File: src/rtl/monitor_bus_master.sv
// Purpose: reads a burst of consecutive card-bus slave words and streams each captured word out on rd_data/rd_valid.
// Latency: 4 cycles per word minimum (SEL, WAIT_ACK, HOLD, RELEASE) plus one DONE cycle that ends the burst.
// Backpressure: stays in HOLD with CARD_SEL and rd_data held until rd_ready; each ack phase aborts after TIMEOUT cycles.
module monitor_bus_master #(
    parameter int AW      = 10,
    parameter int DW      = 32,
    parameter int CNT_W   = 6,
    parameter int TIMEOUT = 255
) (
    input  logic             CLK,
    input  logic             RESET,
    input  logic             start,
    input  logic [AW-1:0]    base_addr,
    input  logic [CNT_W-1:0] burst_len,
    output logic             CARD_SEL,
    output logic [AW-1:0]    AI,
    output logic             WR_IN_N,
    input  logic             SACK_N,
    input  logic [DW-1:0]    SDO,
    output logic [DW-1:0]    rd_data,
    output logic             rd_valid,
    input  logic             rd_ready,
    output logic             busy,
    output logic             done,
    output logic             err
);
    localparam int              TW     = $clog2(TIMEOUT + 1);
    localparam logic [TW-1:0]   T_LAST = TW'(TIMEOUT - 1);

    typedef enum logic [2:0] {
        IDLE,
        SEL,
        WAIT_ACK,
        HOLD,
        RELEASE,
        DONE
    } state_t;

    state_t           state;
    state_t           state_n;
    logic [CNT_W-1:0] remaining;
    logic [TW-1:0]    timer;
    logic [AW-1:0]    ai_q;
    logic [DW-1:0]    data_q;
    logic             valid_q;
    logic             err_q;

    logic start_acc;
    logic ld_cmd;
    logic capture;
    logic handshake;
    logic advance;
    logic tmr_inc;
    logic tmo;

    // State register; reset drops any burst in flight without a done pulse.
    always_ff @(posedge CLK) begin
        if (RESET) begin
            state <= IDLE;
        end else begin
            state <= state_n;
        end
    end

    // Next-state logic and one-cycle datapath strobes.
    always_comb begin
        state_n   = state;
        start_acc = 1'b0;
        ld_cmd    = 1'b0;
        capture   = 1'b0;
        handshake = 1'b0;
        advance   = 1'b0;
        tmr_inc   = 1'b0;
        tmo       = 1'b0;
        unique case (state)
            IDLE: begin
                if (start) begin
                    start_acc = 1'b1;
                    if (burst_len != '0) begin
                        ld_cmd  = 1'b1;
                        state_n = SEL;
                    end else begin
                        state_n = DONE;
                    end
                end
            end
            SEL: begin
                state_n = WAIT_ACK;
            end
            WAIT_ACK: begin
                if (!SACK_N) begin
                    capture = 1'b1;
                    state_n = HOLD;
                end else if (timer == T_LAST) begin
                    tmo     = 1'b1;
                    state_n = DONE;
                end else begin
                    tmr_inc = 1'b1;
                end
            end
            HOLD: begin
                if (valid_q && rd_ready) begin
                    handshake = 1'b1;
                    state_n   = RELEASE;
                end
            end
            RELEASE: begin
                if (SACK_N) begin
                    if (remaining == '0) begin
                        state_n = DONE;
                    end else begin
                        advance = 1'b1;
                        state_n = SEL;
                    end
                end else if (timer == T_LAST) begin
                    tmo     = 1'b1;
                    state_n = DONE;
                end else begin
                    tmr_inc = 1'b1;
                end
            end
            DONE: begin
                state_n = IDLE;
            end
            default: begin
                state_n = IDLE;
            end
        endcase
    end

    // Address, word counter, ack timer, captured word and sticky error flag.
    always_ff @(posedge CLK) begin
        if (RESET) begin
            ai_q      <= '0;
            remaining <= '0;
            timer     <= '0;
            data_q    <= '0;
            valid_q   <= 1'b0;
            err_q     <= 1'b0;
        end else begin
            if (start_acc) begin
                err_q <= 1'b0;
            end
            if (ld_cmd) begin
                ai_q      <= base_addr;
                remaining <= burst_len;
            end
            if (advance) begin
                ai_q <= ai_q + 1'b1;
            end
            // Timer restarts for each ack phase: entering WAIT_ACK (from SEL) and entering RELEASE.
            if (state == SEL || handshake) begin
                timer <= '0;
            end else if (tmr_inc) begin
                timer <= timer + 1'b1;
            end
            if (capture) begin
                data_q  <= SDO;
                valid_q <= 1'b1;
            end
            if (handshake) begin
                valid_q   <= 1'b0;
                remaining <= remaining - 1'b1;
            end
            if (tmo) begin
                err_q <= 1'b1;
            end
        end
    end

    // Select is held through HOLD so the slave keeps its ack until the word is consumed.
    assign CARD_SEL = (state == SEL) || (state == WAIT_ACK) || (state == HOLD);
    assign AI       = ai_q;
    assign WR_IN_N  = 1'b1;
    assign rd_data  = data_q;
    assign rd_valid = valid_q;
    assign busy     = (state != IDLE);
    assign done     = (state == DONE);
    assign err      = err_q;

endmodule

File: config.mk
export PLATFORM = asap7
export DESIGN_NAME = monitor_bus_master
export DESIGN_NICKNAME = d
export VERILOG_FILES = /design/src/rtl/monitor_bus_master.sv
export SDC_FILE = /design/constraint.sdc
export NUM_CORES = 1
export LEC_CHECK = 0
export BUFFER_PORTS_ARGS = -buffer_cell BUFx2_ASAP7_75t_R
export CORE_MARGIN = 1
export CORE_UTILIZATION = 45
export CORNER = WC
export DETAILED_ROUTE_END_ITERATION = 6
export PLACE_DENSITY = 0.77
export SYNTH_ARGS = -nofsm -noshare
export SYNTH_HDL_FRONTEND = slang
export SYNTH_SLANG_ARGS = --single-unit
File: constraint.sdc
# times in ps, capacitances in fF
create_clock -name CLK -period 410 [get_ports CLK]
set_input_delay 20.5 -clock CLK [delete_from_list [all_inputs] [get_ports CLK]]
set_output_delay 20.5 -clock CLK [all_outputs]
set_load 2 [all_outputs]
File: asap7_excerpts/config.mk
# From asap7/config.mk (excerpt)
# A value set with ?= is a default, which the design's own settings replace.
export DONT_USE_CELLS          = *x1p*_ASAP7* *xp*_ASAP7*
export DONT_USE_CELLS          += SDF* ICG*
export IO_PLACER_H             ?= M4
export IO_PLACER_V             ?= M5
export PLACE_DENSITY ?= 0.60
export MIN_ROUTING_LAYER       ?= M2
export MIN_CLK_ROUTING_LAYER   ?= M4
export MAX_ROUTING_LAYER       ?= M7
File: asap7_excerpts/tech.lef
# From asap7/lef/asap7_tech_1x_201209.lef (excerpt)
LAYER M2
  TYPE ROUTING ;
  DIRECTION HORIZONTAL ;
  WIDTH 0.018 ;
  PITCH 0.045 0.036 ;
END M2
LAYER M3
  TYPE ROUTING ;
  DIRECTION VERTICAL ;
  PITCH 0.036 ;
  WIDTH 0.018 ;
END M3
LAYER M4
  TYPE ROUTING ;
  DIRECTION HORIZONTAL ;
  PITCH 0.048 ;
  WIDTH 0.024 ;
END M4
LAYER M5
  TYPE ROUTING ;
  DIRECTION VERTICAL ;
  PITCH 0.048 ;
  WIDTH 0.024 ;
END M5
LAYER M6
  TYPE ROUTING ;
  DIRECTION HORIZONTAL ;
  PITCH 0.064 ;
  WIDTH 0.032 ;
END M6
LAYER M7
  TYPE ROUTING ;
  DIRECTION VERTICAL ;
  PITCH 0.064 ;
  WIDTH 0.032 ;
  TYPE ROUTING ;
  DIRECTION VERTICAL ;
END M7
# From asap7/lef/asap7sc7p5t_28_R_1x_220121a.lef (excerpt)
SITE asap7sc7p5t
  CLASS CORE ;
  SIZE 0.054 BY 0.270 ;
END asap7sc7p5t
File: asap7_excerpts/setRC.tcl
# From asap7/setRC.tcl (excerpt)
# kohm/um and fF/um, for estimates until the routed wires are extracted.
set_layer_rc -layer M2 -resistance 4.62311E-02 -capacitance 1.84542E-01
set_layer_rc -layer M3 -resistance 3.63251E-02 -capacitance 1.53955E-01
set_layer_rc -layer M4 -resistance 2.03083E-02 -capacitance 1.89434E-01
set_layer_rc -layer M5 -resistance 1.93005E-02 -capacitance 1.71593E-01
set_layer_rc -layer M6 -resistance 1.18619E-02 -capacitance 1.76146E-01
set_layer_rc -layer M7 -resistance 1.25311E-02 -capacitance 1.47030E-01
set_wire_rc -signal -resistance 3.23151E-02 -capacitance 1.73323E-01
set_wire_rc -clock -resistance 5.13971E-02 -capacitance 1.44549E-01
File: asap7_excerpts/cells.lib
/* An excerpt, not the whole library; the values are those that the flow read. Cells: for some kinds
   of gate, the type with the most instances after synthesis of the first run. Some cells of the
   worst setup path after layout of the first run are included. Some of that path's arcs have their
   delay table, with only the index points near the path's slews and loads. Of an arc's conditions,
   only those that set its delay on the path are kept. The other tables are samples, cut to their
   first index points. Units and nominal conditions, the same in each file, are given once. Other
   cells, attributes and tables are omitted. */
/* asap7/lib/NLDM/asap7sc7p5t_AO_RVT_SS_nldm_211120.lib.gz */
library (asap7sc7p5t_AO_RVT_SS_nldm_211120) {
  delay_model : table_lookup;
  capacitive_load_unit (1,ff);
  leakage_power_unit : "1pW";
  time_unit : "1ps";
  voltage_unit : "1V";
  input_threshold_pct_fall : 50;
  input_threshold_pct_rise : 50;
  nom_temperature : 100;
  nom_voltage : 0.63;
  output_threshold_pct_fall : 50;
  output_threshold_pct_rise : 50;
  slew_lower_threshold_pct_fall : 10;
  slew_lower_threshold_pct_rise : 10;
  slew_upper_threshold_pct_fall : 90;
  slew_upper_threshold_pct_rise : 90;
  operating_conditions (PVT_0P63V_100C) {
    process : 1;
    temperature : 100;
    voltage : 0.63;
  }
  lu_table_template (delay_template_7x7_x1) {
    variable_1 : input_net_transition;
    variable_2 : total_output_net_capacitance;
  }
  cell (AO22x1_ASAP7_75t_R) {
    area : 0.13122;
    pin (Y) {
      direction : output;
      function : "(A1 * A2) + (B1 * B2)";
      max_capacitance : 46.08;
      timing () {
        related_pin : "B1";
        timing_sense : positive_unate;
        timing_type : combinational;
        when : "(!A1 * A2 * B2)";
        cell_rise (delay_template_7x7_x1) {
          index_1 ("40, 80, 160");
          index_2 ("0.72, 1.44");
          values ( \
            "38.2289, 43.9043", \
            "45.7891, 51.6421", \
            "56.726, 62.8432" \
          );
        }
      }
    }
    pin (A1) {
      direction : input;
      capacitance : 0.347415;
      rise_capacitance : 0.347415;
      fall_capacitance : 0.346017;
    }
    pin (A2) {
      direction : input;
      capacitance : 0.380679;
      rise_capacitance : 0.378304;
      fall_capacitance : 0.380679;
    }
    pin (B1) {
      direction : input;
      capacitance : 0.36981;
      rise_capacitance : 0.36981;
      fall_capacitance : 0.365026;
    }
    pin (B2) {
      direction : input;
      capacitance : 0.395381;
      rise_capacitance : 0.395381;
      fall_capacitance : 0.395198;
    }
  }
}
/* asap7/lib/NLDM/asap7sc7p5t_INVBUF_RVT_SS_nldm_220122.lib.gz */
library (asap7sc7p5t_INVBUF_RVT_SS_nldm_211120) {
  lu_table_template (delay_template_7x7_x1) {
    variable_1 : input_net_transition;
    variable_2 : total_output_net_capacitance;
  }
  cell (BUFx2_ASAP7_75t_R) {
    area : 0.0729;
    pin (Y) {
      direction : output;
      function : "A";
      max_capacitance : 92.16;
      timing () {
        related_pin : "A";
        timing_sense : positive_unate;
        timing_type : combinational;
        cell_rise (delay_template_7x7_x1) {
          index_1 ("40, 80, 160");
          index_2 ("2.88, 5.76");
          values ( \
            "41.9959, 51.6744", \
            "52.3365, 62.1418", \
            "66.7068, 76.5867" \
          );
        }
      }
    }
    pin (A) {
      direction : input;
      capacitance : 0.5065;
      rise_capacitance : 0.5065;
      fall_capacitance : 0.506375;
    }
  }
  cell (INVx1_ASAP7_75t_R) {
    area : 0.04374;
    leakage_power () {
      value : 707.158;
    }
    pin (Y) {
      direction : output;
      function : "!A";
      max_capacitance : 46.08;
    }
    pin (A) {
      direction : input;
      capacitance : 0.578766;
      rise_capacitance : 0.578766;
      fall_capacitance : 0.578112;
    }
  }
}
/* asap7/lib/NLDM/asap7sc7p5t_OA_RVT_SS_nldm_211120.lib.gz */
library (asap7sc7p5t_OA_RVT_SS_nldm_211120) {
  lu_table_template (delay_template_7x7_x1) {
    variable_1 : input_net_transition;
    variable_2 : total_output_net_capacitance;
  }
  cell (OA21x2_ASAP7_75t_R) {
    area : 0.10206;
    pin (Y) {
      direction : output;
      function : "(A1 * B) + (A2 * B)";
      max_capacitance : 92.16;
      timing () {
        related_pin : "A2";
        timing_sense : positive_unate;
        timing_type : combinational;
        cell_rise (delay_template_7x7_x1) {
          index_1 ("10, 20, 40");
          index_2 ("1.44, 2.88, 5.76");
          values ( \
            "31.1378, 36.9426, 47.0642", \
            "34.4244, 40.1702, 50.2731", \
            "40.7443, 46.4653, 56.5357" \
          );
        }
      }
    }
    pin (A1) {
      direction : input;
      capacitance : 0.513005;
      rise_capacitance : 0.508331;
      fall_capacitance : 0.513005;
    }
    pin (A2) {
      direction : input;
      capacitance : 0.542924;
      rise_capacitance : 0.542924;
      fall_capacitance : 0.542145;
    }
    pin (B) {
      direction : input;
      capacitance : 0.531608;
      rise_capacitance : 0.531608;
      fall_capacitance : 0.525547;
    }
  }
}
/* asap7/lib/NLDM/asap7sc7p5t_SEQ_RVT_SS_nldm_220123.lib */
library (asap7sc7p5t_SEQ_RVT_SS_nldm_220123) {
  lu_table_template (delay_template_7x7) {
    variable_1 : input_net_transition;
    variable_2 : total_output_net_capacitance;
  }
  power_lut_template (passive_power_template_7x1) {
    variable_1 : input_transition_time;
  }
  cell (DFFHQNx1_ASAP7_75t_R) {
    area : 0.2916;
    leakage_power () {
      value : 3148.24;
    }
    pin (QN) {
      direction : output;
      function : "IQN";
      max_capacitance : 46.08;
      timing () {
        related_pin : "CLK";
        timing_sense : non_unate;
        timing_type : rising_edge;
        cell_rise (delay_template_7x7) {
          index_1 ("20, 40, 80");
          index_2 ("2.88, 5.76");
          values ( \
            "94.5251, 115.641", \
            "101.323, 122.435", \
            "111.686, 132.8" \
          );
        }
      }
    }
    pin (CLK) {
      direction : input;
      capacitance : 0.446638;
      rise_capacitance : 0.446567;
      fall_capacitance : 0.446638;
      internal_power () {
        when : "(!D * !QN)";
        fall_power (passive_power_template_7x1) {
          index_1 ("5, 10, 20");
          values ( \
            "0.451302, 0.449199, 0.445102" \
          );
        }
      }
    }
    pin (D) {
      direction : input;
      capacitance : 0.524726;
      rise_capacitance : 0.524726;
      fall_capacitance : 0.518657;
    }
    ff (IQN,IQNN) {
      clocked_on : "CLK";
      next_state : "!D";
    }
  }
}
/* asap7/lib/NLDM/asap7sc7p5t_SIMPLE_RVT_SS_nldm_211120.lib.gz */
library (asap7sc7p5t_SIMPLE_RVT_SS_nldm_211120) {
  lu_table_template (delay_template_7x7_x1) {
    variable_1 : input_net_transition;
    variable_2 : total_output_net_capacitance;
  }
  power_lut_template (power_template_7x7_x1) {
    variable_1 : input_transition_time;
    variable_2 : total_output_net_capacitance;
  }
  cell (AND4x1_ASAP7_75t_R) {
    area : 0.10206;
    pin (Y) {
      direction : output;
      function : "(A * B * C * D)";
      max_capacitance : 46.08;
      timing () {
        related_pin : "D";
        timing_sense : positive_unate;
        timing_type : combinational;
        cell_rise (delay_template_7x7_x1) {
          index_1 ("40, 80");
          index_2 ("2.88, 5.76, 11.52");
          values ( \
            "67.2258, 86.797, 124.097", \
            "73.0476, 92.7274, 130.075" \
          );
        }
      }
    }
    pin (A) {
      direction : input;
      capacitance : 0.553061;
      rise_capacitance : 0.552403;
      fall_capacitance : 0.553061;
    }
    pin (B) {
      direction : input;
      capacitance : 0.510941;
      rise_capacitance : 0.510941;
      fall_capacitance : 0.502132;
    }
    pin (C) {
      direction : input;
      capacitance : 0.507309;
      rise_capacitance : 0.507309;
      fall_capacitance : 0.496968;
    }
    pin (D) {
      direction : input;
      capacitance : 0.526481;
      rise_capacitance : 0.526481;
      fall_capacitance : 0.514802;
    }
  }
  cell (AND5x1_ASAP7_75t_R) {
    area : 0.11664;
    pin (Y) {
      direction : output;
      function : "(A * B * C * D * E)";
      max_capacitance : 368.64;
      timing () {
        related_pin : "D";
        timing_sense : positive_unate;
        timing_type : combinational;
        cell_rise (delay_template_7x7_x1) {
          index_1 ("40, 80, 160");
          index_2 ("5.76, 11.52");
          values ( \
            "97.9564, 135.735", \
            "104.178, 141.967", \
            "114.341, 152.516" \
          );
        }
      }
    }
    pin (A) {
      direction : input;
      capacitance : 0.481024;
      rise_capacitance : 0.479277;
      fall_capacitance : 0.481024;
    }
    pin (B) {
      direction : input;
      capacitance : 0.433086;
      rise_capacitance : 0.433086;
      fall_capacitance : 0.423627;
    }
    pin (C) {
      direction : input;
      capacitance : 0.431762;
      rise_capacitance : 0.431762;
      fall_capacitance : 0.420615;
    }
    pin (D) {
      direction : input;
      capacitance : 0.431474;
      rise_capacitance : 0.431474;
      fall_capacitance : 0.420947;
    }
    pin (E) {
      direction : input;
      capacitance : 0.469494;
      rise_capacitance : 0.469494;
      fall_capacitance : 0.456673;
    }
  }
  cell (OR2x2_ASAP7_75t_R) {
    area : 0.08748;
    leakage_power () {
      value : 1874.86;
    }
    pin (Y) {
      direction : output;
      function : "(A) + (B)";
      max_capacitance : 92.16;
      internal_power () {
        related_pin : "B";
        rise_power (power_template_7x7_x1) {
          index_1 ("5, 10, 20");
          index_2 ("1.44, 2.88");
          values ( \
            "0.135863, 0.142114", \
            "0.134085, 0.140003", \
            "0.129775, 0.13521" \
          );
        }
      }
    }
    pin (A) {
      direction : input;
      capacitance : 0.473034;
      rise_capacitance : 0.464643;
      fall_capacitance : 0.473034;
    }
    pin (B) {
      direction : input;
      capacitance : 0.486821;
      rise_capacitance : 0.486821;
      fall_capacitance : 0.485815;
    }
  }
}
==> Word-level counts from Yosys, hierarchy flattened <==
Index checks and enable logic that the tools add are counted.
{ "op_classes": {"addsub": 3, "n_eq_ne": 8, "n_mux": 34, "n_reduce_logical": 14} }
{ "op_table": {"columns": ["op", "n"], "rows": [
  ["3-bit 2-to-1 mux", 7],
  ["1-bit 2-to-1 mux", 20],
  ["10-bit 2-to-1 mux", 2],
  ["3-bit one-hot mux with 5 select lines", 1],
  ["6-bit 2-to-1 mux", 2],
  ["10-bit by 1-bit adder with 10-bit output, second input constant", 1],
  ["8-bit by 1-bit adder with 8-bit output, second input constant", 1],
  ["8-bit equality test, second input constant", 1],
  ["3-bit by 2-bit equality test with 1-bit output, second input constant", 2],
  ["3-bit equality test, second input constant", 2],
  ["6-bit zero test", 1],
  ["2-bit nonzero test", 3],
  ["6-bit nonzero test", 1],
  ["6-bit by 1-bit subtractor with 6-bit output, second input constant", 1],
  ["2-bit inequality test, second input constant", 2],
  ["1-bit one-hot mux with 2 select lines", 2],
  ["2-bit OR reduction", 2],
  ["3-bit by 1-bit equality test with 1-bit output, second input constant", 1],
  ["3-bit zero test", 1],
  ["1-bit logical OR", 3],
  ["3-bit nonzero test", 1],
  ["2-bit AND reduction", 1],
  ["1-bit logical AND", 1]
]} }
{ "word_totals": {"ff_bits": 61, "in_bits": 53, "out_inout_bits": 48} }

==> Depth between registers and ports, before layout <==
Gate-level depths: netlist of the first run.
{ "depth": {"word_depth": 6, "depth_mapped": 8} }

==> Least setup slack after synthesis of the first run <==
Ideal clock, no wire load.
{ "synth_path": {"kind": "register to register", "startpoint": "register state[1]", "endpoint": "register data_q[23] (netlist: rd_data[23])", "setup_ps": 27.3, "arrival_time_ps": 377.5, "required_time_ps": 382.7, "path_slack_ps": 5.2, "path_stages_with_launch": 7, "n_path_buf": 3, "path_cell_list": "DFFHQNx1 > BUFx6f > OR4x2 > INVx1 > BUFx3 > OA211x2 > BUFx3"} }
{ "synth_between": {"elab_chain_cells": 2} }
{ "synth_lines": {"columns": ["element", "line_no", "source"], "rows": [
  ["start: declaration", "39", "state_t state;"],
  ["start signal: assignment", "61", "state <= state_n;"],
  ["3-bit by 2-bit equality test with 1-bit output", "75", "unique case (state)"],
  ["1-bit 2-to-1 mux", "75", null],
  ["end signal: assignment", "137", "data_q <= '0;"],
  ["end signal: assignment", "158", "data_q <= SDO;"],
  ["end: declaration", "44", "logic [DW-1:0] data_q;"]
]} }
No other way between the ends.
A chain may end at the register's enable or synchronous reset.

==> Worst setup path after layout of the first run <==
{ "layout_path": {"startpoint": "register state[2]", "endpoint": "register remaining[3]"} }
{ "layout_between": {"elab_chain_cells": 3} }
{ "layout_lines": {"columns": ["element", "line_no", "source"], "rows": [
  ["3-bit by 2-bit equality test with 1-bit output or 3-bit zero test (tied branches)", "75", null],
  ["1-bit 2-to-1 mux", "75", null],
  ["6-bit 2-to-1 mux or 2-bit nonzero test (tied branches)", null, null],
  ["end signal: assignment", "146", "remaining <= burst_len;"],
  ["end signal: assignment", "163", "remaining <= remaining - 1'b1;"],
  ["end: declaration", "41", "logic [CNT_W-1:0] remaining;"]
]} }
Several ways; a longest one is shown, not always the timed one.

==> Cells and area after synthesis of the first run, for the excerpt's cell types <==
{ "synth_cells_by_type": {"columns": ["cell", "n", "total_area_um2"], "rows": [
  ["DFFHQNx1", 61, 17.788],
  ["INVx1", 61, 2.668],
  ["OR2x2", 43, 3.762],
  ["BUFx2", 16, 1.166],
  ["OA21x2", 10, 1.021],
  ["AND4x1", 4, 0.408],
  ["AO22x1", 3, 0.394],
  ["AND5x1", 2, 0.233],
  ["types not in the excerpt (28)", 196, 20.864],
  ["all cells", 396, 48.304]
]} }

==> Worst setup path after layout of the first run, arc by arc <==
Loads are pin plus wire capacitance. Wire resistance can move a delay away from a plain table lookup.
{ "layout_launch": {"kind": "register to register", "launch_clock_arrival_ps": 93.4} }
{ "layout_path_arcs": {"columns": ["cell", "pins", "edge_in_out", "wire_delay_in_ps", "input_transition_ps", "fanout", "output_load_fF", "cell_delay_ps"], "rows": [
  ["DFFHQNx1", "CLK->QN", "rise->rise", 0.0, 47.8, 4, 2.92, 103.6],
  ["BUFx2", "A->Y", "rise->rise", 0.2, 59.8, 7, 4.63, 52.7],
  ["AND5x1", "D->Y", "rise->rise", 0.4, 40.8, 3, 2.02, 73.5],
  ["AND4x1", "D->Y", "rise->rise", 0.2, 42.7, 4, 3.82, 73.8],
  ["AO22x1", "B1->Y", "rise->rise", 0.4, 67.1, 1, 0.70, 43.2],
  ["OA21x2", "A2->Y", "rise->rise", 0.1, 21.4, 1, 0.56, 31.4]
]} }
{ "layout_path_end": {"arrival_time_ps": 472.7, "required_time_ps": 483.7, "path_slack_ps": 11.0} }

==> results.sh, run 1 <==
export IMPL_drive_gt1_share_pct=57.2
export IMPL_placedCellCount=538
export IMPL_core_um2=106
export IMPL_p_leak_nw=793
export IMPL_required_ps=484
export IMPL_grt_usage_pct=8.00
export IMPL_insertion_delay_ps=95
export IMPL_gp_congestion=0.556
export IMPL_synth_area_um2=48.3
export IMPL_stdcell_area_um2=60.5
export IMPL_slowest_stage="DFFHQNx1"
export IMPL_fin_skew_ps=8.17
export IMPL_vias=3868
export IMPL_synth_top_area_share_pct=36.8
export IMPL_cts_sinks=61
export IMPL_period_share_pct=97.3
export IMPL_io_buffers=99
export IMPL_die_h_um=12.4
export IMPL_cts_tree="done"
export IMPL_fmax_mhz=2510
export IMPL_worstHoldStart="base_addr[1]"
export IMPL_synth_common_cells="DFFHQNx1 (61), INVx1 (61), OR2x2 (43), BUFx3 (36), OA211x2 (35)"
export IMPL_drtIter0Drc=64
export IMPL_ys_flop_type="DFFHQNx1"
export IMPL_p_per_area_nw_per_um2=9290
export IMPL_drv_slew=0
export IMPL_vdd_drop_max_v=0.00355
export IMPL_endpoint_kind="flop"
export IMPL_grt_pass1_wl_um=1610
export IMPL_grt_setup_unrepaired="false"
export IMPL_multiInputGateArea_um2=22.5
export IMPL_clockRootBuffer="BUFx2"
export IMPL_antenna_cells=0
export IMPL_antenna_left=0
export IMPL_setup_viol=0
export IMPL_async_flop_share_pct=0
export IMPL_path_class="reg2reg"
export IMPL_io_pins=101
export IMPL_clk_pin_slew_ps=50
export IMPL_tns_ps=0
export IMPL_fin_nets=586
export IMPL_routed_wl_um=1000
export IMPL_wl_per_cell_um=1.63
export IMPL_syn_nets=449
export IMPL_timing_rr_start="state[2]$_SDFFE_PP0P_"
export IMPL_synth_area_leader_cell="DFFHQNx1"
export IMPL_startpoint="state[2]$_SDFFE_PP0P_"
export IMPL_grt_max_degree=34
export IMPL_cts_buffer_depth=2
export IMPL_yosysSeqAreaShare_pct=36.8
export IMPL_power_total_mw=0.562
export IMPL_syn_avg_cell_area_um2=0.122
export IMPL_crit_cells=5
export IMPL_dieArea_um2=153
export IMPL_initial_utilization_pct=45.6
export IMPL_yosys_warnings=1
export IMPL_seqCellArea_um2=17.8
export IMPL_ys_top_cells_by_area="DFFHQNx1 (37%), OA211x2 (8.5%), OR2x2 (7.8%), BUFx3 (6.5%), INVx1 (5.5%)"
export IMPL_critPathTopFamily="simple AND/OR/NAND/NOR gates"
export IMPL_crit_buf_inv=1
export IMPL_setup_slack_ps=11.0
export IMPL_reg2regPathDepth=5
export IMPL_area_growth_pct=25.2
export IMPL_arrival_ps=473
export IMPL_h_tree_depth=3
export IMPL_grt_ovfl_total=0
export IMPL_cts_made_buffers=9
export IMPL_hold_class="in2reg"
export IMPL_whs_path_depth=5
export IMPL_crit_fanout=7
export IMPL_worst_pin_slew_ps=108
export IMPL_drc=0
export IMPL_crit_chain="BUFx2 > AND5x1 > AND4x1 > AO22x1 > OA21x2"
export IMPL_num_rows=38
export IMPL_relSlewSlack_pct=66.2
export IMPL_final_cells=614
export IMPL_worstSetupStartpointType="flop"
export IMPL_first_pass_iters=4
export IMPL_synth_seq_cells=61
export IMPL_fillers=561
export IMPL_max_stage_delay_ps=104
export IMPL_cap_viol_max_count=0
export IMPL_grt_pass1_vias=3677
export IMPL_finalHoldViolCount=0
export IMPL_dp_slack_ps=17.6
export IMPL_dp_hpwl_um=709
export IMPL_netlist_instances=396
export IMPL_fin_crit_ps=399
export IMPL_vias_per_cell=6.30
export IMPL_synth_cell_types=36
export IMPL_fp_dieW_um=12.4
export IMPL_dpl_instance_area_um2=54.5
export IMPL_status="finished clean"
## layout make-up
cell class	count	share of cell area (%)
Sequential cell	61	29.4
Tap cell	76	3.67
Clock inverter	2	0.241
Multi-Input combinational cell	214	37.2
Clock buffer	14	2.34
Inverter	63	4.70
Tie cell	1	0.0723
Timing Repair Buffer	183	22.4
## power by group
| part | switching, mW | total (mW) | internal, mW |
|---|---|---|---|
| registers | 0.0183 | 0.213 | 0.195 |
| clock network | 0.0500 | 0.0965 | 0.0464 |
| logic | 0.126 | 0.252 | 0.125 |
## per-layer routing
metal | track usage [%] | part of all wire (%) | wire, um | vias up
M7 | 0 | 0 | 0 | -
M6 | 0 | 0 | 0 | 0
M5 | 3.57 | 4.8 | 48 | 0
M4 | 4.32 | 12 | 118 | 60
M3 | 15.1 | 47 | 467 | 256
M2 | 16.5 | 37 | 369 | 1970
M1 | - | - | - | 1582
## metrics by stage
stage | hold WS (ps) | util [%]
detailed placement | 58.4 | 51.5
finish | 6.49 | 57.1
global route | 1.85 | 57.1
global placement | 58.3 | 51.5
CTS | 0.171 | 56.2
floorplan | 35.0 | -
## worst paths after layout
check	endpoint	slack, ps
max	remaining[3]$_SDFFE_PP0P_	11
min	AI[1]$_SDFFE_PP0P_	6
max reg2reg	remaining[3]$_SDFFE_PP0P_	11
min reg2reg	timer[3]$_SDFFE_PP0P_	82
## timing repair
item                                    4_1_cts  5_1_grt
setup buffers                                 0        1
endpoints found under the setup margin        0        3
hold buffers                                 47       12
resized for setup                             0        3
hold endpoints to repair                     47       12
## registers in the layout, indices dropped and copies added (netlist names)
name	flops
AI	10
err	1
rd_data	32
rd_valid	1
remaining	6
state	3
timer	8
## kinds of logic after synthesis
| family | after synthesis | synth area share, % |
|---|---|---|
| buf+inv | 120 | 16.5 |
| xor+xnor | 1 | 0.332 |
| simple gates | 105 | 19.8 |
| flops | 61 | 36.8 |
| compound gates | 108 | 26.4 |
| other cells | 1 | 0.0906 |
## tightest hold or removal path: cells and delay by family
family / cells / cell delay [ps]
simple gates: 1 / 25
compound gates: 2 / 47
buf+inv: 2 / 37
## cells in the final DEF (no fill, tap or decap), types with 9 or more instances in the layout
master	Yosys	routed
BUFx2	16	187
DFFHQNx1	61	61
INVx1	61	60
OR2x2	43	43
OA211x2	35	35
AO21x1	18	18
NOR2x1	18	18
OR3x1	12	12
OA21x2	10	10
AND3x1	9	9
AO32x1	9	9
(Power assumes the default switching activity.)
==> run 2, diff against run 1 <==
--- a/config.mk
+++ b/config.mk
@@ -5,12 +5,15 @@
 export SDC_FILE = /design/constraint.sdc
 export NUM_CORES = 1
 export LEC_CHECK = 0
+export ABC_AREA = 1
 export BUFFER_PORTS_ARGS = -buffer_cell BUFx2_ASAP7_75t_R
+export CELL_PAD_IN_SITES_DETAIL_PLACEMENT = 1
+export CELL_PAD_IN_SITES_GLOBAL_PLACEMENT = 1
 export CORE_MARGIN = 1
-export CORE_UTILIZATION = 45
+export CORE_UTILIZATION = 38
 export CORNER = WC
 export DETAILED_ROUTE_END_ITERATION = 6
-export PLACE_DENSITY = 0.77
+export PLACE_DENSITY = 0.83
 export SYNTH_ARGS = -nofsm -noshare
 export SYNTH_HDL_FRONTEND = slang
 export SYNTH_SLANG_ARGS = --single-unit
==> run 2 against run 1 <==
Cell area grew 13%. Clock-buffer cell count is 1 lower. Critical path depth stayed put. Synthesized cell count up 1.8%. Register-to-register slack gained 6 ps.
==> results.sh, run 2 <==
export IMPL_status="finished clean"
export IMPL_area_growth_pct=36.0
export IMPL_dieArea_um2=182
export IMPL_stdcell_area_um2=68.4
export IMPL_yosysSeqAreaShare_pct=35.4
export IMPL_dp_hpwl_um=858
export IMPL_worstSetupStartpointType="flop"
export IMPL_final_common_cell="BUFx2"
export IMPL_netlist_instances=403
export IMPL_cts_made_buffers=9
export IMPL_dpl_instance_area_um2=59.4
export IMPL_cap_viol_max_count=0
export IMPL_yosysMostFrequentCell="OA21x2"
export IMPL_whs_path_depth=5
export IMPL_path_class="reg2reg"
export IMPL_gp_congestion=0.569
export IMPL_layout_common_cells="BUFx2 (196), OA21x2 (66), INVx1 (63)"
export IMPL_drv_slew=0
export IMPL_synth_area_um2=50.3
export IMPL_crit_chain="AND4x1 > NAND2x2 > AND2x4 > AO21x1 > NOR2x2"
export IMPL_fin_skew_ps=6.33
export IMPL_slowest_stage="DFFHQNx1"
export IMPL_crit_fanout=6
export IMPL_fillers=955
export IMPL_vias=4129
export IMPL_required_ps=482
export IMPL_drive_gt1_share_pct=55.1
export IMPL_holdPathEnd="state[2]$_SDFFE_PP0P_"
export IMPL_fmax_mhz=2550
export IMPL_yosys_warnings=1
export IMPL_fin_crit_ps=393
export IMPL_grt_usage_pct=9.07
export IMPL_grt_pass1_wl_um=2050
export IMPL_p_sw_mw=0.230
export IMPL_clockRootBuffer="BUFx4"
export IMPL_synth_area_leader_cell="DFFHQNx1"
export IMPL_drc=0
export IMPL_placedCellCount=581
export IMPL_startpoint="state[1]$_SDFFE_PP0P_"
export IMPL_h_tree_depth=3
export IMPL_grt_max_degree=33
export IMPL_synth_top_area_share_pct=35.4
export IMPL_period_share_pct=95.8
export IMPL_antenna_left=0
export IMPL_drtIter0Drc=54
export IMPL_final_cells=685
export IMPL_r2r_end="remaining[2]$_SDFFE_PP0P_"
export IMPL_io_pins=101
export IMPL_first_pass_iters=3
export IMPL_dp_slack_ps=17.2
export IMPL_timing_rr_start="state[1]$_SDFFE_PP0P_"
export IMPL_cts_buffer_depth=2
export IMPL_die_h_um=13.5
export IMPL_antenna_cells=0
export IMPL_vias_per_cell=6.03
export IMPL_finalHoldViolCount=0
export IMPL_intPower_mw=0.408
export IMPL_initial_utilization_pct=38.8
export IMPL_fin_util_pct=52.7
export IMPL_syn_nets=456
export IMPL_power_total_mw=0.638
export IMPL_worst_pin_slew_ps=159
export IMPL_worstHoldStart="start"
export IMPL_wl_per_cell_um=1.89
export IMPL_grt_ovfl_total=0
export IMPL_routed_wl_um=1300
export IMPL_max_stage_delay_ps=115
export IMPL_ys_flop_type="DFFHQNx1"
export IMPL_cts_sinks=61
export IMPL_largest_reg_flops=32
export IMPL_fp_dieW_um=13.5
export IMPL_hold_class="in2reg"
export IMPL_async_flop_share_pct=0
export IMPL_cts_tree="done"
export IMPL_setup_viol=0
export IMPL_clk_pin_slew_ps=34
export IMPL_vdd_drop_max_v=0.00313
export IMPL_setup_slack_ps=17.1
export IMPL_pwr_share_comb_pct=44.3
export IMPL_syn_avg_cell_area_um2=0.125
export IMPL_core_um2=130
export IMPL_synth_cell_types=33
export IMPL_fin_nets=649
export IMPL_num_rows=42
export IMPL_io_buffers=99
export IMPL_seqPwrFrac_pct=32.5
export IMPL_insertion_delay_ps=93
export IMPL_reg2regPathDepth=5
export IMPL_p_clk_share_pct=23.2
export IMPL_switching_share_pct=36.0
export IMPL_arrival_ps=465
export IMPL_endpoint_kind="flop"
export IMPL_relSlewSlack_pct=50.2
export IMPL_synth_common_cells="OA21x2 (66), INVx1 (64), DFFHQNx1 (61), NAND2x1 (31), AOI21x1 (30)"
export IMPL_synth_seq_cells=61
export IMPL_p_leak_nw=916
export IMPL_p_per_area_nw_per_um2=9330
export IMPL_rrSetupSlack_ps=17
export IMPL_grt_pass1_vias=4271
export IMPL_ys_top_cells_by_area="DFFHQNx1 (35%), OA21x2 (13%), AOI21x1 (7.0%), INVx1 (5.6%), NAND2x1 (5.4%)"
==> run 2: cell types whose count changed after synthesis, sizes merged, moves of 9 or more <==
cell	change
OR2	-43
OA21	+56
OA211	-34
OR3	-10
AOI21	+24
NOR2	+10
AO32	-9
BUF	-38
NAND2	+34
AO22	-11
==> run 2: area by class of cell <==
| class | instances | area [um^2] | share of cell area [%] |
|---|---|---|---|
| clock buffer | 13 | 2.20 | 3.22 |
| clock inverter | 3 | 0.321 | 0.469 |
| inverter | 71 | 3.24 | 4.73 |
| multi-input combinational | 251 | 27.5 | 40.2 |
| sequential | 61 | 17.8 | 26.0 |
| tap | 84 | 2.45 | 3.58 |
| tie | 1 | 0.0437 | 0.0639 |
| timing repair buffer | 201 | 14.9 | 21.7 |
==> run 2: worst max path at each step <==
| stage | endpoint | slack (ps) | depth (start not counted) |
|---|---|---|---|
| after floorplan | timer[2]$_SDFFE_PP0P_ | 55 | 7 |
| after global placement | remaining[2]$_SDFFE_PP0P_ | 24 | 5 |
| after detailed placement | remaining[2]$_SDFFE_PP0P_ | 17 | 5 |
| after CTS | busy | 11 | 4 |
| after global routing | busy | -0.03 | 5 |
| final | remaining[2]$_SDFFE_PP0P_ | 17 | 5 |
==> run 2: metal layers <==
layer / share of wire [%] / wire length [um] / vias to the layer above / GRT usage [%]
M1: - / - / 1682 / -
M2: 37 / 478 / 2183 / 18.3
M3: 51 / 658 / 195 / 19.4
M4: 7.0 / 91 / 69 / 2.32
M5: 5.2 / 68 / 0 / 4.04
M6: 0 / 0 / 0 / 0
M7: 0 / 0 / - / 0
==> run 2: stage by stage <==
step	setup TNS (ps)	hold slack [ps]
2_1_floorplan	0	30.8
3_3_place_gp	0	59.5
3_5_place_dp	0	61.5
4_1_cts	0	0.766
5_1_grt	-0.0258	0.192
6_report	0	4.82
==> run 2: power groups by stage <==
stage	combinational (mW)	sequential [mW]	clock, mW
after CTS	0.279	0.208	0.149
final	0.283	0.208	0.148
after floorplan	0.217	0.212	0
after detailed placement	0.265	0.214	0
after global placement	0.262	0.214	0
after global routing	0.296	0.209	0.154
==> run 2: cells by family after synthesis <==
family / after synthesis / synth area share (%)
AO/OA/AOI/OAI: 138 / 30.0
XOR/XNOR: 12 / 3.82
buffers and inverters: 90 / 9.91
AND/OR/NAND/NOR: 101 / 20.9
flip-flops: 61 / 35.4
other: 1 / 0.0869
==> run 2: worst max-delay path, delay by kind of cell (launching register included) <==
kind,cells,cell delay (ps)
and+or+nand+nor,4,213
AOI/OAI and AO/OA,1,43
DFF,1,115
==> run 2: repair_timing <==
item / in CTS / in global routing
hold buffers: 85 / 1
cloned: 0 / 0
hold endpoints to repair: 48 / 1
setup buffers: 1 / 1
gates resized for setup: 0 / 0
setup endpoints to repair: 1 / 1
==> run 3, diff against run 2 <==
--- a/config.mk
+++ b/config.mk
@@ -14,6 +14,7 @@
 export CORNER = WC
 export DETAILED_ROUTE_END_ITERATION = 6
 export PLACE_DENSITY = 0.83
+export RECOVER_POWER = 50
 export SYNTH_ARGS = -nofsm -noshare
 export SYNTH_HDL_FRONTEND = slang
 export SYNTH_SLANG_ARGS = --single-unit
==> run 3 against run 2 <==
Worst setup slack stayed put. Register-to-register slack about the same. Hold slack unchanged. Global-route usage did not move. Clock power hardly changed. Clock skew unchanged. Clock-buffer cell count did not move.
==> results.sh, run 3 (synthesized netlist as in run 2, its figures left out) <==
export IMPL_initial_utilization_pct=38.8
export IMPL_cts_made_buffers=9
export IMPL_p_per_area_nw_per_um2=9330
export IMPL_setup_viol=0
export IMPL_grt_ovfl_total=0
export IMPL_h_tree_depth=3
export IMPL_dp_hpwl_um=858
export IMPL_endpoint_kind="flop"
export IMPL_hold_class="in2reg"
export IMPL_insertion_delay_ps=93
export IMPL_tns_ps=0
export IMPL_fin_nets=649
export IMPL_grt_pass1_wl_um=2050
export IMPL_crit_fanout=6
export IMPL_drive_gt1_share_pct=54.7
export IMPL_cts_sinks=61
export IMPL_num_rows=42
export IMPL_first_pass_iters=3
export IMPL_clk_pin_slew_ps=34
export IMPL_worst_pin_slew_ps=159
export IMPL_power_total_mw=0.638
export IMPL_worstSetupStartpointType="flop"
export IMPL_cap_viol_max_count=0
export IMPL_p_leak_nw=915
export IMPL_drv_slew=0
export IMPL_fmax_mhz=2550
export IMPL_vias_per_cell=6.03
export IMPL_antenna_cells=0
export IMPL_core_um2=130
export IMPL_fillers=957
export IMPL_area_growth_pct=35.9
export IMPL_grt_pass1_vias=4271
export IMPL_finalHoldViolCount=0
export IMPL_clockRootBuffer="BUFx4"
export IMPL_layout_common_cells="BUFx2 (196), OA21x2 (66), INVx1 (65)"
export IMPL_fin_crit_ps=393
export IMPL_gp_congestion=0.569
export IMPL_fp_dieW_um=13.5
export IMPL_io_buffers=99
export IMPL_postCtsResizedCells=0
export IMPL_fin_skew_ps=6.33
export IMPL_dieArea_um2=182
export IMPL_vdd_drop_max_v=0.00313
export IMPL_cts_buffer_depth=2
export IMPL_io_pins=101
export IMPL_relSlewSlack_pct=50.2
export IMPL_grt_max_degree=33
export IMPL_wl_per_cell_um=1.89
export IMPL_period_share_pct=95.8
export IMPL_path_class="reg2reg"
export IMPL_arrival_ps=465
export IMPL_routed_wl_um=1300
export IMPL_die_h_um=13.5
export IMPL_vias=4129
export IMPL_antenna_left=0
export IMPL_largest_reg_flops=32
export IMPL_drtIter0Drc=54
export IMPL_cts_tree="done"
export IMPL_drc=0
export IMPL_grt_usage_pct=9.07
export IMPL_required_ps=482
export IMPL_final_common_cell="BUFx2"
export IMPL_status="finished clean"
[run 3: changes by cell type in the layout (fill, tap and decap cells not counted)]
| cell | delta |
|---|---|
| INVx2 | -2 |
| INVx1 | +2 |
[run 3: where the power goes]
group | total [mW] | switching [mW] | internal (mW) | leakage (nW)
combinational | 0.283 | 0.153 | 0.129 | 706
sequential | 0.208 | 0.0181 | 0.189 | 159
clock | 0.148 | 0.0588 | 0.0890 | 48.8
total | 0.638 | 0.230 | 0.408 | 915
[run 3: path summary, 6_finish.rpt]
check / start / endpoint / slack, ps / cells after the start
worst max-delay path: state[1]$_SDFFE_PP0P_ / remaining[2]$_SDFFE_PP0P_ / 17 / 5
worst min-delay path: start / state[2]$_SDFFE_PP0P_ / 5 / 5
worst max register to register: state[1]$_SDFFE_PP0P_ / remaining[2]$_SDFFE_PP0P_ / 17 / 5
worst min register to register: AI[9]$_SDFFE_PP0P_ / AI[9]$_SDFFE_PP0P_ / 106 / 3
[run 3: area by class of cell]
| class | instances | area (um^2) | area share (%) |
|---|---|---|---|
| Timing Repair Buffer | 201 | 14.9 | 21.7 |
| Multi-Input combinational cell | 251 | 27.5 | 40.2 |
| Clock inverter | 3 | 0.321 | 0.469 |
| Tie cell | 1 | 0.0437 | 0.0640 |
| Clock buffer | 13 | 2.20 | 3.22 |
| Sequential cell | 61 | 17.8 | 26.0 |
| Inverter | 71 | 3.21 | 4.69 |
| Tap cell | 84 | 2.45 | 3.58 |
[run 3: worst max-delay path, cell delays in order (launching register included)]
cell and delay (ps):
DFFHQNx1 115, AND4x1 102, NAND2x2 48, AND2x4 47
AO21x1 43, NOR2x2 16
[run 3: routing by layer]
| metal | vias up | wire length (um) | global-route usage [%] |
|---|---|---|---|
| M1 | 1682 | - | - |
| M2 | 2183 | 478 | 18.3 |
| M3 | 195 | 658 | 19.4 |
| M4 | 69 | 91 | 2.32 |
| M5 | 0 | 68 | 4.04 |
| M6 | 0 | 0 | 0 |
| M7 | - | 0 | 0 |
[run 3: timing repair]
item	4_1_cts	5_1_grt
pin swaps	0	0
endpoints found under the setup margin	1	1
setup buffers	1	1
endpoints found under the hold margin	48	1
hold buffers	85	1
[run 3: per-stage QoR]
step / instance area [um^2] / hold slack [ps] / setup WS (ps) / util (%) / cells
6_report: 68.4 / 4.82 / 17.1 / 52.7 / 685
5_1_grt: 68.4 / 0.192 / -0.0258 / 52.7 / 685
4_1_cts: 68.2 / 0.766 / 10.7 / 52.5 / 683
3_5_place_dp: 59.4 / 61.5 / 17.2 / 45.7 / 581
3_3_place_gp: 59.4 / 59.5 / 24.0 / 45.7 / 581
2_1_floorplan: 50.3 / 30.8 / 55.5 / - / 403
